[config.mk]
export PLATFORM = asap7
export DESIGN_NAME = piso_stream
export DESIGN_NICKNAME = d
export VERILOG_FILES = /design/src/rtl/piso_pkg.sv /design/src/rtl/piso_stream.sv
export SDC_FILE = /design/constraint.sdc
export NUM_CORES = 1
export LEC_CHECK = 0
export BUFFER_PORTS_ARGS = -buffer_cell BUFx2_ASAP7_75t_R
export CORE_UTILIZATION = 57
export CORNER = BC
export CTS_BUF_LIST = BUFx2_ASAP7_75t_R
export DETAILED_ROUTE_END_ITERATION = 12
export PLACE_DENSITY_LB_ADDON = 0.25
export SETUP_SLACK_MARGIN = 2.0
export SYNTH_ARGS = -nofsm -noshare
export SYNTH_HDL_FRONTEND = slang
export SYNTH_SLANG_ARGS = --single-unit
[constraint.sdc]
# times in ps, capacitances in fF
create_clock -name clk -period 344 [get_ports clk]
set_input_delay 68.8 -clock clk [delete_from_list [all_inputs] [get_ports clk]]
set_output_delay 68.8 -clock clk [all_outputs]
set_load 1 [all_outputs]
[src/rtl/piso_pkg.sv]
// Shared types and the shift helper for the parallel-in/serial-out streamer.
package piso_pkg;

    // Upper bound on the word width that shift_next can handle.
    localparam int unsigned PISO_MAX_W = 64;

    typedef enum logic {
        IDLE  = 1'b0,
        SHIFT = 1'b1
    } piso_state_t;

    // Width-agnostic one-place shift. The caller zero-extends its word, so the
    // right shift brings a 0 into the word's MSB. Truncation on return drops
    // whatever the left shift pushed above the word.
    function automatic logic [PISO_MAX_W-1:0] shift_next(
        input logic [PISO_MAX_W-1:0] word,
        input logic                  mode
    );
        return mode ? (word << 1) : (word >> 1);
    endfunction

endpackage

[src/rtl/piso_stream.sv]
// Parallel-in/serial-out shifter with valid/ready on both sides and a one-word
// holding buffer, so consecutive words stream out with no idle cycle between them.
module piso_stream
    import piso_pkg::*;
#(
    parameter int unsigned WIDTH = 8
) (
    input  logic             clk,
    input  logic             reset_n,
    input  logic             load_valid,
    output logic             load_ready,
    input  logic [WIDTH-1:0] par_in,
    input  logic             msb_first,
    output logic             ser_valid,
    input  logic             ser_ready,
    output logic             ser_data,
    output logic             ser_last,
    output logic             busy
);

    localparam int unsigned CNT_W = $clog2(WIDTH);

    piso_state_t      r_state;
    logic [WIDTH-1:0] r_shreg;
    logic             r_mode;
    logic [CNT_W-1:0] r_cnt;
    logic [WIDTH-1:0] r_buf;
    logic             r_buf_mode;
    logic             r_buf_valid;

    logic             w_load_fire;
    logic             w_ser_fire;
    logic             w_last;
    logic             w_direct;
    logic [WIDTH-1:0] w_shifted;

    assign w_load_fire = load_valid & load_ready;
    assign w_ser_fire  = (r_state == SHIFT) & ser_ready;
    assign w_last      = (r_cnt == CNT_W'(WIDTH - 1));
    assign w_shifted   = WIDTH'(shift_next(PISO_MAX_W'(r_shreg), r_mode));

    // An empty buffer at the last bit lets a concurrent load go straight to shreg.
    assign w_direct    = w_ser_fire & w_last & ~r_buf_valid;

    // load_ready depends only on registers and reset, never on ser_ready.
    assign load_ready = reset_n & ~r_buf_valid;
    assign ser_valid  = (r_state == SHIFT);
    assign ser_data   = r_mode ? r_shreg[WIDTH-1] : r_shreg[0];
    assign ser_last   = ser_valid & w_last;
    assign busy       = ser_valid | r_buf_valid;

    always_ff @(posedge clk) begin
        if (!reset_n) begin
            r_state     <= IDLE;
            r_shreg     <= '0;
            r_mode      <= 1'b0;
            r_cnt       <= '0;
            r_buf       <= '0;
            r_buf_mode  <= 1'b0;
            r_buf_valid <= 1'b0;
        end else begin
            case (r_state)
                IDLE: begin
                    if (w_load_fire) begin
                        r_shreg <= par_in;
                        r_mode  <= msb_first;
                        r_cnt   <= '0;
                        r_state <= SHIFT;
                    end
                end
                SHIFT: begin
                    if (w_ser_fire && !w_last) begin
                        r_shreg <= w_shifted;
                        r_cnt   <= r_cnt + CNT_W'(1);
                    end else if (w_ser_fire && w_last) begin
                        if (r_buf_valid) begin
                            r_shreg     <= r_buf;
                            r_mode      <= r_buf_mode;
                            r_cnt       <= '0;
                            r_buf_valid <= 1'b0;
                        end else if (w_load_fire) begin
                            r_shreg <= par_in;
                            r_mode  <= msb_first;
                            r_cnt   <= '0;
                        end else begin
                            r_state <= IDLE;
                        end
                    end
                    // Any other accepted word while shifting parks in the buffer.
                    if (w_load_fire && !w_direct) begin
                        r_buf       <= par_in;
                        r_buf_mode  <= msb_first;
                        r_buf_valid <= 1'b1;
                    end
                end
                default: r_state <= IDLE;
            endcase
        end
    end

endmodule

==> out/summary.md <==
Detailed placement HPWL: 310 µm. The combinational share of power was 24.4%; the clock-pin slew on the worst setup and hold paths was 29 ps. The vias per cell came out at 7.16. The power per cell area was 9230 nW/µm²; the max-slew violation total from the final report was 0.

Of all nets on the critical path, the largest fanout is 14. The sequential share of power is 54.0%, and the synthesis warning total is 1. The root buffer cell chosen for the clock tree is BUFx2. CTS saw 23 sinks.

The launch instance of the worst register-to-register path was r_buf_valid$_SDFFE_PN0P_. The run gives 21.6% as the share of power burned in the clock network. The critical path contains buffers and inverters numbering 2 combined.

The tools report the normalized max-slew margin as 61.0%. For this block, the via count after detailed routing is 1682. The logs give 0 for the total count of hold-check failures in the final report and 432 µm for the total routed wirelength.

The filler cell count was 219; the post-synthesis to final-layout area growth was 7.61%. The number of iterations in the first detailed-routing pass is 4, and the setup TNS after final layout is 0 ps. Broken down by cell family, the worst path's largest delay share belongs to flip-flops.

The worst hold path was traced through 2 stages. Power comes to 0.219 mW. The quantity of gates resized following cts is 0. Yosys attributes the largest share of cell area to DFFHQNx1 30%, NAND2x1 10%, OA211x2 9.5%, AO21x1 5.6%, OA21x2 5.6%. Entering global routing, the biggest net connects 33 pins. At the end of routability-driven placement, the weighted congestion stood at 0.509. Top-area cell type share of the netlist area: 30.4%. The tools report the number of buffers on the longest clock path as 2.

The element type at the critical path start was a flip-flop. The cell count after synthesis came out at 181. For this run, the post-layout net count is 205.

Setup repair after global routing left no endpoint under its margin. The share of the Yosys chip area taken by registers is 30.4%. On the final layout, the worst hold slack is 44.2 ps.

Cell accounting for the most synthesized area: DFFHQNx1. The worst hold path begins at msb_first. TritonCTS built the clock tree. The internal portion of the total power is 0.152 mW. The floorplan has 22 rows. Critical path depth in cells: 3. Detailed routing placed a total of 42 µm of wire on M4. Timing would allow up to 4070 MHz. Data arrives at the worst endpoint at 177 ps. The number of endpoints failing setup at the final stage was 0. In the routed design, unresolved DRC markers number 0.

After detailed routing, the wire length on M2 is 157 µm. The total area inside the core boundary comes to 36.6 µm². Cells with a size suffix above 1 make up 37.7% of the layout. The critical path goes through INVx2, AND2x2, BUFx2.

The run finished with clean final reports. Tracing the worst setup path back leads to its startpoint at ser_valid$_SDFF_PN0_. The starting density of the core was 60.3%. The net switching fraction of the power came out at 30.7%. The number of nets in the synthesized netlist is 194. The mean post-synth cell area was 0.122 µm². The longest individual stage delay on the worst path is 76 ps, and the worst-case clock skew is 2.94 ps. The power spent charging and discharging nets is 0.0672 mW, and the via count of the first global-routing pass is 1583. Dividing the final minimum period by the clock period gives 71.4%. The largest individual stage delay along the critical path comes from the cell DFFHQNx1. Across the run, the number of max-cap violations was 0.

At the pin with the least slew margin, the transition time is 125 ps. The post-cts hold buffer count came out at 0. The top cell types in the final layout, fill and taps aside, are 26 x NAND2x1, 23 x DFFHQNx1, 21 x BUFx2. From bottom edge to top edge, the die measures 8.22 µm.

Class of the tightest hold or removal check: primary input to flip-flop. Measured in cells, the most critical reg-to-reg path has a length of 4. The number of antenna diodes in the final layout is 0. The depth of the CTS H-tree came out at 1.

After synthesis the cells add up to 22.0 µm². Once detail routing completed, the nets flagged for antenna violations numbered 0. Wire length of the first global-routing pass: 714 µm. The die covers 67.5 µm². The global-route usage over all layers is 8.23%, and the post-CTS setup buffer count is 0. The later pin in the worst-skew pair is clocked with a latency of 37 ps. The tools report the total clock buffers created by CTS as 3. The logs give 18 for the top-level port count and 218 µm for the routed wire length on M3. The path type of the worst setup path is flip-flop to output port. Summed over all cells, the static leakage comes to 14.4 nW.

In this run, synthesis produced a sequential element count of 23. For the required arrival time at the worst endpoint, the log shows 275 ps. The smallest clock period supported by the final layout is computed as 246 ps. The total overflow left after global routing is 0.

After detailed routing, the average wire length per cell comes to 1.84 µm. Most frequent standard cell in the layout excluding fill and tap cells: NAND2x1. The sort of element at the end of the critical path is an output port. In this run the horizontal extent of the chip is 8.22 µm.

The count of distinct cell types in the synthesized netlist came out at 30. Buffers placed on the I/O ports in this run total 17. After the first detailed-routing iteration, the DRC count stood at 138.

IR analysis of the VDD net gives a maximum drop of 2.79 mV.
[synthesized netlist by cell type]
master    instances
NAND2x1          26
DFFHQNx1         23
OA211x2          18
INVx1            15
AO21x1           14
OA21x2           12
NOR2x1            9
AND2x2            8
BUFx2             8
AND3x1            7
AO32x1            6
AO221x1           5
OR3x1             5
AOI21x1           4
OR2x2             3
AND5x1            2
BUFx6f            2
INVx2             2
AND3x2            1
AND3x4            1
AND4x1            1
AO21x2            1
AO222x2           1
AOI211x1          1
BUFx12f           1
BUFx3             1
NAND2x2           1
NOR3x2            1
OA222x2           1
OAI21x1           1
[per-stage QoR]
step	instance area, µm²	worst slack, ps	instances	utilization, %
5_1_grt	23.7	93.9	235	64.9
2_1_floorplan	22.0	146	181	-
6_report	23.7	98.3	235	64.9
4_1_cts	23.7	101	235	64.9
3_5_place_dp	23.4	111	231	64.1
3_3_place_gp	23.4	113	231	64.1
[cell families after synthesis]
kind of cell | share of synthesized area (%)
AOI/OAI and AO/OA | 32.6
buffers and inverters | 9.06
DFF | 30.4
and+or+nand+nor | 27.9
[registers in the layout (all words and copies together), names as in the netlist]
signal,cells
r_buf_mode,1
r_cnt,3
ser_valid,1
r_mode,1
r_shreg,8
r_buf_valid,1
r_buf,8
[routing by layer]
metal,vias to the layer above,track usage (%),share of wire [%]
M1,666,-,-
M2,891,18.2,36
M3,112,16.9,50
M4,13,1.84,9.7
M5,0,3.16,3.5
M6,0,0,0
M7,-,0,0
[power by group through the flow]
stage                     registers [mW]  logic, mW  clock network [mW]
after global placement             0.122     0.0522                   0
after CTS                          0.118     0.0531              0.0469
after detailed placement           0.122     0.0528                   0
after global routing               0.119     0.0556              0.0495
after floorplan                    0.116     0.0502                   0
final                              0.118     0.0534              0.0473
[cell type report]
cell class,count,area [µm²],share of cell area (%)
clock buffer,4,0.292,1.23
multi-input combinational,129,13.3,56.2
inverter,17,0.773,3.26
sequential,23,6.71,28.3
tap,44,1.28,5.41
timing repair buffer,18,1.33,5.59
[path summary, 6_finish.rpt]
kind,slack (ps),endpoint
setup / recovery,98,ser_last
hold / removal,44,r_buf_mode$_SDFFE_PN0P_
setup reg to reg,124,r_shreg[5]$_SDFFE_PN0P_
hold reg to reg,53,r_shreg[3]$_SDFFE_PN0P_
(Power assumes the default switching activity.)
